**src/rtl/lcd_write_sequencer.sv**
```systemverilog
// -----------------------------------------------------------------------------
// lcd_write_sequencer
//
// Purpose:
//   Turns CPU stores to the LCD register into properly timed HD44780 bus
//   cycles. Each store arrives as a one-cycle strobe plus the stored word.
//   Commands are queued in a small FIFO and replayed one at a time with
//   setup, enable-pulse, hold and execution delays. Software therefore never
//   toggles EN itself and only needs the status flags for flow control.
//
// Ports:
//   i_clk        system clock
//   i_rst_n      asynchronous, active-low reset
//   i_wr         one-cycle store strobe from the output bank
//   i_wdata      stored word: [31]=ON, [30]=CTRL_ONLY, [9]=RS, [7:0]=DATA
//   i_clr_ovf    clears o_overflow (a same-edge overflow wins)
//   o_lcd_data   LCD DB[7:0]
//   o_lcd_rs     LCD register select
//   o_lcd_rw     LCD read/write, tied to write (0)
//   o_lcd_en     LCD enable strobe
//   o_lcd_on     LCD power/backlight enable
//   o_busy       queue non-empty or sequencer not idle
//   o_full       queue holds FIFO_DEPTH entries
//   o_overflow   sticky: a command write was dropped
// -----------------------------------------------------------------------------
module lcd_write_sequencer #(
    parameter int FIFO_DEPTH  = 4,
    parameter int T_SETUP     = 2,
    parameter int T_PULSE     = 12,
    parameter int T_HOLD      = 2,
    parameter int T_EXEC      = 1850,
    parameter int T_EXEC_LONG = 76000
) (
    input  logic        i_clk,
    input  logic        i_rst_n,
    input  logic        i_wr,
    input  logic [31:0] i_wdata,
    input  logic        i_clr_ovf,
    output logic [7:0]  o_lcd_data,
    output logic        o_lcd_rs,
    output logic        o_lcd_rw,
    output logic        o_lcd_en,
    output logic        o_lcd_on,
    output logic        o_busy,
    output logic        o_full,
    output logic        o_overflow
);

    // Counter must hold the largest reload value of any phase.
    localparam int MAX_A   = (T_EXEC_LONG > T_EXEC)  ? T_EXEC_LONG : T_EXEC;
    localparam int MAX_B   = (T_PULSE > T_SETUP)     ? T_PULSE     : T_SETUP;
    localparam int MAX_C   = (MAX_B > T_HOLD)        ? MAX_B       : T_HOLD;
    localparam int CNT_MAX = (MAX_A > MAX_C)         ? MAX_A       : MAX_C;
    localparam int CNT_W   = $clog2(CNT_MAX + 1);
    localparam int PTR_W   = $clog2(FIFO_DEPTH);
    localparam int OCC_W   = $clog2(FIFO_DEPTH + 1);

    typedef enum logic [2:0] {
        S_IDLE,
        S_SETUP,
        S_PULSE,
        S_HOLD,
        S_EXEC
    } state_t;

    // Queue storage: {RS, DATA}
    logic [8:0]       mem [FIFO_DEPTH];
    logic [PTR_W-1:0] wr_ptr;
    logic [PTR_W-1:0] rd_ptr;
    logic [OCC_W-1:0] occ;
    logic [OCC_W-1:0] occ_next;

    state_t           state;
    logic [CNT_W-1:0] cnt;

    logic             cmd_wr;
    logic             q_full;
    logic             pop;
    logic             push;
    logic             drop;
    logic [8:0]       head;
    logic             fsm_idle_next;
    logic             is_long;
    logic [CNT_W-1:0] exec_load;

    // Bits of the stored word that carry no meaning for this block.
    logic             unused_wdata;
    assign unused_wdata = ^{i_wdata[29:10], i_wdata[8]};

    assign o_lcd_rw = 1'b0;

    // CTRL_ONLY writes only touch the power bit and never enter the queue.
    assign cmd_wr = i_wr & ~i_wdata[30];
    assign q_full = (occ == OCC_W'(FIFO_DEPTH));
    assign pop    = (state == S_IDLE) && (occ != '0);
    // A pop on the same edge frees a slot, so a full queue can still accept.
    assign push   = cmd_wr && (!q_full || pop);
    assign drop   = cmd_wr && q_full && !pop;
    assign head   = mem[rd_ptr];

    always_comb begin
        occ_next = occ;
        if (push && !pop) begin
            occ_next = occ + OCC_W'(1);
        end else if (pop && !push) begin
            occ_next = occ - OCC_W'(1);
        end
    end

    // True when the FSM will sit in IDLE after this edge; drives o_busy.
    assign fsm_idle_next = ((state == S_IDLE) && !pop) ||
                           ((state == S_EXEC) && (cnt == '0));

    // Clear display and return home need the long execution wait.
    assign is_long   = !o_lcd_rs && (o_lcd_data inside {8'h01, 8'h02, 8'h03});
    assign exec_load = is_long ? CNT_W'(T_EXEC_LONG - 1) : CNT_W'(T_EXEC - 1);

    // Queue storage carries no reset; occupancy decides what is valid.
    always_ff @(posedge i_clk) begin
        if (push) begin
            mem[wr_ptr] <= {i_wdata[9], i_wdata[7:0]};
        end
    end

    // Queue pointers and occupancy; pointers wrap naturally at a power of 2.
    always_ff @(posedge i_clk or negedge i_rst_n) begin
        if (!i_rst_n) begin
            wr_ptr <= '0;
            rd_ptr <= '0;
            occ    <= '0;
        end else begin
            if (push) begin
                wr_ptr <= wr_ptr + PTR_W'(1);
            end
            if (pop) begin
                rd_ptr <= rd_ptr + PTR_W'(1);
            end
            occ <= occ_next;
        end
    end

    // Status flags and the power/backlight bit.
    always_ff @(posedge i_clk or negedge i_rst_n) begin
        if (!i_rst_n) begin
            o_lcd_on   <= 1'b0;
            o_overflow <= 1'b0;
            o_full     <= 1'b0;
            o_busy     <= 1'b0;
        end else begin
            if (i_wr) begin
                o_lcd_on <= i_wdata[31];
            end
            if (drop) begin
                o_overflow <= 1'b1;
            end else if (i_clr_ovf) begin
                o_overflow <= 1'b0;
            end
            o_full <= (occ_next == OCC_W'(FIFO_DEPTH));
            o_busy <= (occ_next != '0) || !fsm_idle_next;
        end
    end

    // Bus sequencer: one shared down-counter times every phase.
    always_ff @(posedge i_clk or negedge i_rst_n) begin
        if (!i_rst_n) begin
            state      <= S_IDLE;
            cnt        <= '0;
            o_lcd_en   <= 1'b0;
            o_lcd_rs   <= 1'b0;
            o_lcd_data <= '0;
        end else begin
            unique case (state)
                S_IDLE: begin
                    o_lcd_en <= 1'b0;
                    if (pop) begin
                        o_lcd_rs   <= head[8];
                        o_lcd_data <= head[7:0];
                        cnt        <= CNT_W'(T_SETUP - 1);
                        state      <= S_SETUP;
                    end
                end
                S_SETUP: begin
                    if (cnt == '0) begin
                        cnt      <= CNT_W'(T_PULSE - 1);
                        o_lcd_en <= 1'b1;
                        state    <= S_PULSE;
                    end else begin
                        cnt <= cnt - CNT_W'(1);
                    end
                end
                S_PULSE: begin
                    if (cnt == '0) begin
                        cnt      <= CNT_W'(T_HOLD - 1);
                        o_lcd_en <= 1'b0;
                        state    <= S_HOLD;
                    end else begin
                        cnt <= cnt - CNT_W'(1);
                    end
                end
                S_HOLD: begin
                    if (cnt == '0) begin
                        cnt   <= exec_load;
                        state <= S_EXEC;
                    end else begin
                        cnt <= cnt - CNT_W'(1);
                    end
                end
                S_EXEC: begin
                    if (cnt == '0) begin
                        state <= S_IDLE;
                    end else begin
                        cnt <= cnt - CNT_W'(1);
                    end
                end
                default: begin
                    o_lcd_en <= 1'b0;
                    cnt      <= '0;
                    state    <= S_IDLE;
                end
            endcase
        end
    end

endmodule

```
**config.mk**
```make
export PLATFORM = ihp-sg13g2
export DESIGN_NAME = lcd_write_sequencer
export DESIGN_NICKNAME = d
export VERILOG_FILES = /design/src/rtl/lcd_write_sequencer.sv
export SDC_FILE = /design/constraint.sdc
export NUM_CORES = 1
export LEC_CHECK = 0
export BUFFER_PORTS_ARGS = -buffer_cell sg13g2_buf_2
export CAP_MARGIN = 0
export CORE_MARGIN = 35
export CORE_UTILIZATION = 58
export DETAILED_ROUTE_END_ITERATION = 10
export PLACE_DENSITY = 0.82
export SLEW_MARGIN = 20
export SYNTH_ARGS = -nofsm -noshare
export SYNTH_HDL_FRONTEND = slang
export SYNTH_SLANG_ARGS = --single-unit
```
**constraint.sdc**
```tcl
create_clock -name i_clk -period 1.4 [get_ports i_clk]
set_input_delay 0.21 -clock i_clk [delete_from_list [all_inputs] [get_ports i_clk]]
set_output_delay 0.21 -clock i_clk [all_outputs]
set_load 0.1 [all_outputs]
```
**ihp-sg13g2_excerpts/config.mk**
```make
# Some lines of ihp-sg13g2/config.mk
# A value set with ?= is a default, which the design's own settings replace.
export DONT_USE_CELLS += \
sg13g2_lgcp_1 \
sg13g2_sighold \
sg13g2_slgcp_1 \
sg13g2_dfrbp_2
export IO_PLACER_V ?= Metal2
export IO_PLACER_H ?= Metal3
export CORE_MARGIN ?= 17.5
export PLACE_DENSITY ?= 0.65
export MIN_ROUTING_LAYER    ?= Metal2
export MAX_ROUTING_LAYER    ?= Metal5
```
**ihp-sg13g2_excerpts/tech.lef**
```lef
# Some lines of ihp-sg13g2/lef/sg13g2_tech.lef
LAYER Metal2
  TYPE ROUTING ;
  DIRECTION VERTICAL ;
  PITCH 0.48 ;
  WIDTH 0.20 ;
END Metal2
LAYER Metal3
  TYPE ROUTING ;
  DIRECTION HORIZONTAL ;
  PITCH 0.42 ;
  WIDTH 0.20 ;
END Metal3
LAYER Metal4
  TYPE ROUTING ;
  DIRECTION VERTICAL ;
  PITCH 0.48 ;
  WIDTH 0.20 ;
END Metal4
LAYER Metal5
  TYPE ROUTING ;
  DIRECTION HORIZONTAL ;
  PITCH 0.42 ;
  WIDTH 0.20 ;
END Metal5
# Some lines of ihp-sg13g2/lef/sg13g2_stdcell.lef
SITE CoreSite
  CLASS CORE ;
  SIZE 0.48 BY 3.78 ;
END CoreSite
```
**ihp-sg13g2_excerpts/setRC.tcl**
```tcl
# Some lines of ihp-sg13g2/setRC.tcl
# kohm/um and pF/um, for estimates until the routed wires are extracted.
set_layer_rc -layer Metal2 -resistance 2.53519E-03 -capacitance 1.69121E-04
set_layer_rc -layer Metal3 -resistance 1.54329E-03 -capacitance 1.82832E-04
set_layer_rc -layer Metal4 -resistance 6.31424E-04 -capacitance 1.66454E-04
set_layer_rc -layer Metal5 -resistance 6.84051E-04 -capacitance 8.57431E-05
set_wire_rc -signal -resistance 2.07259E-03 -capacitance 1.73072E-04
set_wire_rc -clock -resistance 2.48603E-03 -capacitance 1.44812E-04
```
**ihp-sg13g2_excerpts/cells.lib**
```liberty
/* Parts of the Liberty data used for synthesis and timing (excerpt, values as in the source). It
   holds, for a selection of cell families, the type with the most total area after synthesis. Some
   cells of the worst setup path after synthesis are included. Delay tables are given for some arcs
   of that path, cut to the rows and columns near its slews and loads. Of an arc's conditions, only
   those that set its delay on the path are kept. The other tables are samples, cut to their first
   index points. Other cells, attributes and tables are omitted. */
/* ihp-sg13g2/lib/sg13g2_stdcell_typ_1p20V_25C.lib */
library (sg13g2_stdcell_typ_1p20V_25C) {
  delay_model : table_lookup;
  capacitive_load_unit (1,pf);
  leakage_power_unit : "1pW";
  time_unit : "1ns";
  voltage_unit : "1V";
  nom_temperature : 25;
  nom_voltage : 1.2;
  operating_conditions (sg13g2_stdcell_typ_1p20V_25C) {
    process : 1;
    temperature : 25;
    voltage : 1.2;
  }
  lu_table_template (TIMING_DELAY_7x7ds1) {
    variable_1 : input_net_transition;
    variable_2 : total_output_net_capacitance;
  }
  power_lut_template (passive_POWER_7x1ds1) {
    variable_1 : input_transition_time;
  }
  cell (sg13g2_buf_4) {
    area : 14.5152;
    pin (X) {
      direction : "output";
      function : "A";
      timing () {
        related_pin : "A";
        timing_sense : positive_unate;
        timing_type : combinational;
        cell_rise (TIMING_DELAY_7x7ds1) {
          index_1 ("0.0186, 0.0966");
          index_2 ("0.001, 0.0936");
          values ( \
            "0.0708627, 0.146472", \
            "0.112562, 0.189354" \
          );
        }
      }
    }
    pin (A) {
      direction : "input";
      capacitance : 0.00370215;
    }
  }
  cell (sg13g2_dfrbpq_1) {
    area : 48.9888;
    cell_leakage_power : 510.516;
    pin (Q) {
      direction : "output";
      function : "IQ";
      timing () {
        related_pin : "CLK";
        timing_sense : non_unate;
        timing_type : rising_edge;
        cell_fall (TIMING_DELAY_7x7ds1) {
          index_1 ("0.0186, 0.0966");
          index_2 ("0.001, 0.0234, 0.039");
          values ( \
            "0.154285, 0.209118, 0.243731", \
            "0.191894, 0.246853, 0.281603" \
          );
        }
      }
    }
    pin (CLK) {
      direction : "input";
      capacitance : 0.00276968;
      internal_power () {
        rise_power (passive_POWER_7x1ds1) {
          index_1 ("0.0186, 0.0966, 0.174");
          values ( \
            "0.0110468, 0.0106605, 0.0106869" \
          );
        }
      }
    }
    pin (D) {
      direction : "input";
      capacitance : 0.00141962;
    }
    pin (RESET_B) {
      direction : "input";
      capacitance : 0.00508666;
    }
    ff (IQ,IQN) {
      clear : "RESET_B'";
      clocked_on : "CLK";
      next_state : "D";
    }
  }
  cell (sg13g2_mux2_1) {
    area : 18.144;
    cell_leakage_power : 246.339;
    pin (X) {
      direction : "output";
      function : "(!S*A0)+(S*A1)";
      timing () {
        related_pin : "S";
        timing_sense : negative_unate;
        timing_type : combinational;
        when : "(A0 * !A1)";
        cell_fall (TIMING_DELAY_7x7ds1) {
          index_1 ("0.0186, 0.0966");
          index_2 ("0.001, 0.0234");
          values ( \
            "0.138607, 0.204684", \
            "0.171992, 0.237997" \
          );
        }
      }
    }
    pin (A0) {
      direction : "input";
      capacitance : 0.00278055;
    }
    pin (A1) {
      direction : "input";
      capacitance : 0.00288461;
    }
    pin (S) {
      direction : "input";
      capacitance : 0.00505031;
    }
  }
  cell (sg13g2_nor2_1) {
    area : 7.2576;
    cell_leakage_power : 82.9235;
    pin (Y) {
      direction : "output";
      function : "!(A+B)";
    }
    pin (A) {
      direction : "input";
      capacitance : 0.00304068;
    }
    pin (B) {
      direction : "input";
      capacitance : 0.00291906;
    }
  }
  cell (sg13g2_nor2b_1) {
    area : 9.072;
    pin (Y) {
      direction : "output";
      function : "!(A+!B_N)";
      timing () {
        related_pin : "A";
        timing_sense : negative_unate;
        timing_type : combinational;
        cell_rise (TIMING_DELAY_7x7ds1) {
          index_1 ("0.0186, 0.0966");
          index_2 ("0.001, 0.0234");
          values ( \
            "0.035322, 0.168088", \
            "0.0582541, 0.20336" \
          );
        }
      }
      timing () {
        related_pin : "B_N";
        timing_sense : positive_unate;
        timing_type : combinational;
        cell_rise (TIMING_DELAY_7x7ds1) {
          index_1 ("0.0186, 0.0966, 0.174, 0.3294");
          index_2 ("0.001, 0.0234");
          values ( \
            "0.0718906, 0.203199", \
            "0.105429, 0.236985", \
            "0.126989, 0.258726", \
            "0.15766, 0.290193" \
          );
        }
      }
    }
    pin (A) {
      direction : "input";
      capacitance : 0.00292348;
    }
    pin (B_N) {
      direction : "input";
      capacitance : 0.00226593;
    }
  }
  cell (sg13g2_nor3_1) {
    area : 9.072;
    pin (Y) {
      direction : "output";
      function : "!(A+B+C)";
      timing () {
        related_pin : "B";
        timing_sense : negative_unate;
        timing_type : combinational;
        cell_fall (TIMING_DELAY_7x7ds1) {
          index_1 ("0.174, 0.3294");
          index_2 ("0.001, 0.0234");
          values ( \
            "0.071386, 0.158705", \
            "0.0924749, 0.211859" \
          );
        }
      }
    }
    pin (A) {
      direction : "input";
      capacitance : 0.00301098;
    }
    pin (B) {
      direction : "input";
      capacitance : 0.00302226;
    }
    pin (C) {
      direction : "input";
      capacitance : 0.00289876;
    }
  }
  cell (sg13g2_nor3_2) {
    area : 16.3296;
    pin (Y) {
      direction : "output";
      function : "!(A+B+C)";
      timing () {
        related_pin : "A";
        timing_sense : negative_unate;
        timing_type : combinational;
        cell_rise (TIMING_DELAY_7x7ds1) {
          index_1 ("0.0186, 0.0966");
          index_2 ("0.001, 0.0468");
          values ( \
            "0.0698204, 0.274513", \
            "0.0948904, 0.301871" \
          );
        }
      }
    }
    pin (A) {
      direction : "input";
      capacitance : 0.00575969;
    }
    pin (B) {
      direction : "input";
      capacitance : 0.0057518;
    }
    pin (C) {
      direction : "input";
      capacitance : 0.00557185;
    }
  }
  cell (sg13g2_o21ai_1) {
    area : 9.072;
    cell_leakage_power : 126.64;
    pin (Y) {
      direction : "output";
      function : "!((A1+A2)*B1)";
    }
    pin (A1) {
      direction : "input";
      capacitance : 0.00337155;
    }
    pin (A2) {
      direction : "input";
      capacitance : 0.0033406;
    }
    pin (B1) {
      direction : "input";
      capacitance : 0.00320963;
    }
  }
}
```
The excerpt's cells in the synthesized netlist
Cells by type
  dfrbpq_1: number 77, area of all instances 3772.1 µm²
  mux2_1: number 48, area of all instances 870.9 µm²
  o21ai_1: number 33, area of all instances 299.4 µm²
  nor2_1: number 26, area of all instances 188.7 µm²
  nor3_1: number 17, area of all instances 154.2 µm²
  nor3_2: number 7, area of all instances 114.3 µm²
  nor2b_1: number 9, area of all instances 81.6 µm²
  buf_4: number 2, area of all instances 29.0 µm²
  other types (26): number 131, area of all instances 1516.7 µm²
  all cells: number 350, area of all instances 7027.0 µm²

Cell delays on the worst setup path before layout
OpenSTA, ideal clock, no wires.
Start of the path
  kind: reg2reg
  clock arrival at the launching flip-flop: 0.0000 ns
Arc by arc
  dfrbpq_1: timing arc CLK -> Q, edges rise -> fall, input slew 0.0000 ns, load capacitance 0.0111 pF, arc delay 0.1701 ns
  nor3_2: timing arc A -> Y, edges fall -> rise, input slew 0.0435 ns, load capacitance 0.0281 pF, arc delay 0.1995 ns
  nor3_1: timing arc B -> Y, edges rise -> fall, input slew 0.2107 ns, load capacitance 0.0058 pF, arc delay 0.0967 ns
  nor2b_1: timing arc A -> Y, edges fall -> rise, input slew 0.0653 ns, load capacitance 0.0137 pF, arc delay 0.1286 ns
  nor2b_1: timing arc B_N -> Y, edges rise -> rise, input slew 0.1349 ns, load capacitance 0.0049 pF, arc delay 0.1389 ns
  nor2b_1: timing arc B_N -> Y, edges rise -> rise, input slew 0.0650 ns, load capacitance 0.0039 pF, arc delay 0.1086 ns
  buf_4: timing arc A -> X, edges rise -> rise, input slew 0.0585 ns, load capacitance 0.0459 pF, arc delay 0.1291 ns
  mux2_1: timing arc S -> X, edges rise -> fall, input slew 0.0628 ns, load capacitance 0.0014 pF, arc delay 0.1588 ns
End of the path
  data arrival time: 1.1302 ns
  required time: 1.2784 ns
  setup slack: 0.1481 ns

==> impl_results.md <==
* Sequential share of the synthesized area at 0.537
* Synth warn at 1
* Initial antenna violation count at 0
* Post-synthesis cell type count at 34
* H-Tree Depth at 4
* Fin crit period at 1.33 ns
* Failing checks: fanout limit
* IO Port Bufs at 28
* RD Place Congestion at 0.484
* CTS clk-pin slew, worst paths at 0.03 ns
* GRT Resource Usage Total at 0.0521
* Max-fanout violation count at 1
* Total iterations of the first detailed-routing run at 4
* Ys flop type: dfrbpq_1
* Die Ht at 180 um
* Global-route wire length before repair at 19900 um
* # DRC at 0
* Worst-margin pin slew at 0.286 ns
* Nets at slightly above 500
* Post-detail-place hpwl at approximately 9700 um
* GR Overflow Total at 0
* Area grow syn2layout at 19.0%
* Post-synthesis instance area at 7030 um^2
* TritonCTS clock tree: built
* Clk_skew at 0.00575 ns
* Crit-path max cell delay at 0.23 ns
* Period utilisation layout at 0.952
* Slew Viols, Final at 0
* Yosys top cell area share at 0.537
* Max_cap viols at 0
* Worst VDD drop at between 0.01 and 0.015 V
* Final core occ at 0.719
* Largest net degree at the start of global routing at 17
* CTS max path bufs at 2
* Synthesized flop and latch total at 77
* # rows at 28
* Critical path launch point type: register
* Largest area contributor in the netlist: dfrbpq_1
* Via Count at 2988
* Fin. Hold Viols at 0
* Worst endpoint required time at 1.60 ns
* Share of cells above drive strength 1 at 0.151
* Die area at 32400 um^2
* Die X at 180 um
* Slowest cell on crit path: dfrbpq_1
* Initial Util at 0.604
* CTS Buf Count at 17
* IO Count at 51
* CP Class: reg2reg
* Crit-path most repeated cell: buf_1
* Antenna cells at 0
* Antenna-violating nets left at 0
* Hold slack final at 0.0655 ns
* CP arrival at 1.53 ns
* WL per Instance at 26.3 um
* Endpoints failing setup at 0
* Most instantiated cells after synthesis: dfrbpq_1, mux2_1, o21ai_1
* # fillers at 511
* Crit-path max FO at 6
* Root buffer cell: buf_4
* Avg Synthesized Cell Area at 20.1 um^2
* Core area at 11600 um^2
* Power Dens Cells at 1100 nW/um^2
* Vias in the first global route at between 3000 and 4000
* Initial DRC count at about 210
* Worst rel slew slack at 0.886
* Total length of routed wires at 12700 um
* P_leak at 262 nW
* CTS Sinks at 77
* Cell breakdown of the critical path: nor3_2 -> and4_2 -> nand3_1 -> buf_1 -> buf_1 -> nor2_1 -> a21oi_1 -> o21ai_1
* Synth area leaders: dfrbpq_1, mux2_1, mux4_1
* HP Class: in2reg
* Most frequent cell after synthesis: dfrbpq_1
* Via-to-Cell Ratio at 6.20
* Worst setup EP type: register
* Well tap count at 0
* Fmax at between 700 and 800 MHz
* Status: finished with violations
* Post-Synthesis Cells at 350
* Skew-Pair Late Insertion Delay at 0.33 ns
* Setup TNS at 0 ns
==> kinds of logic after synthesis <==
family,after synthesis,share of synthesized area
AO/OA/AOI/OAI,60,0.0821
XOR/XNOR,10,0.0207
buffers and inverters,26,0.0302
flip-flops,77,0.537
multiplexers,57,0.173
other,2,0.00207
AND/OR/NAND/NOR,118,0.155
==> sequential cells by signal (all words and copies together) (netlist names), 2 cells and up <==
signal / count
cnt: 17
mem: 36
o_lcd_data: 8
occ: 3
rd_ptr: 2
state: 3
wr_ptr: 2
==> critical path: cells and delay by family, from the launching register on <==
family	cells	cell delay [ns]
simple gates	4	0.59
compound gates	2	0.14
buf+inv	2	0.23
flops	1	0.23
==> worst paths after layout <==
path / from / end / slack [ns] / depth (start not counted)
setup reg to reg: cnt[8] / o_lcd_en / 0.07 / 8
hold / removal: i_wdata[31] / o_lcd_on / 0.07 / 2
max in group asynchronous: i_rst_n / cnt[12] / 0.91 / 3
min in group asynchronous: i_rst_n / cnt[3] / 0.14 / 1
setup / recovery: cnt[8] / o_lcd_en / 0.07 / 8
hold reg to reg: cnt[5] / cnt[5] / 0.32 / 2
==> report_power, final <==
| group | internal (W) | switching (W) | total [W] |
|---|---|---|---|
| clock | 0.000867 | 0.000565 | 0.00143 |
| combinational | 0.00139 | 0.00160 | 0.00299 |
| sequential | 0.00432 | 0.000482 | 0.00481 |
==> through the flow <==
stage          area, um^2  power, W  std cells  setup slack, ns
6_report             8360   0.00923        482           0.0668
3_3_place_gp         7870   0.00763        456           0.0744
4_1_cts              8280   0.00923        476           0.0380
2_1_floorplan        7280   0.00695        385            0.148
5_1_grt              8360   0.00965        482          -0.0131
3_5_place_dp         7870   0.00776        456           0.0566
==> final cells by class <==
cell class / count / area, um^2 / share of cell area
clock inverters: 3 / 16.3 / 0.00195
multi-input cells: 245 / 3050 / 0.365
inverters: 9 / 49.0 / 0.00586
flip-flops and latches: 77 / 3770 / 0.451
repair buffers: 94 / 811 / 0.0970
clock buffers: 17 / 392 / 0.0469
tie cells: 37 / 269 / 0.0321
==> timing repair <==
action	4_1_cts	5_1_grt
setup buffers	0	6
endpoints found under the setup margin	0	28
hold buffers	0	0
resized for setup	0	8
==> placed cells by master (no fill, tap or decap), types with 3 or more instances in the layout <==
master	n
o21ai_1	33
nand2b_1	3
a21oi_1	18
xnor2_1	7
buf_2	36
nor3_1	15
dfrbpq_1	77
a221oi_1	4
buf_1	53
buf_4	3
inv_1	12
nand4_1	6
and2_1	4
nor2b_1	8
or3_1	4
mux4_1	9
nor3_2	9
nand2_1	20
a22oi_1	4
nor2_1	26
mux2_1	48
xor2_1	3
buf_8	19
tiehi	36
or2_1	6
nand3_1	5
==> routing by layer <==
layer | track usage | wire length [um] | vias up
Metal5 | 0 | 0 | -
Metal4 | 0 | 372 | 0
Metal3 | 0.0771 | 5150 | 68
Metal2 | 0.138 | 7150 | 1372
Metal1 | - | - | 1548
No activity file was read; power rests on OpenSTA's default activity.
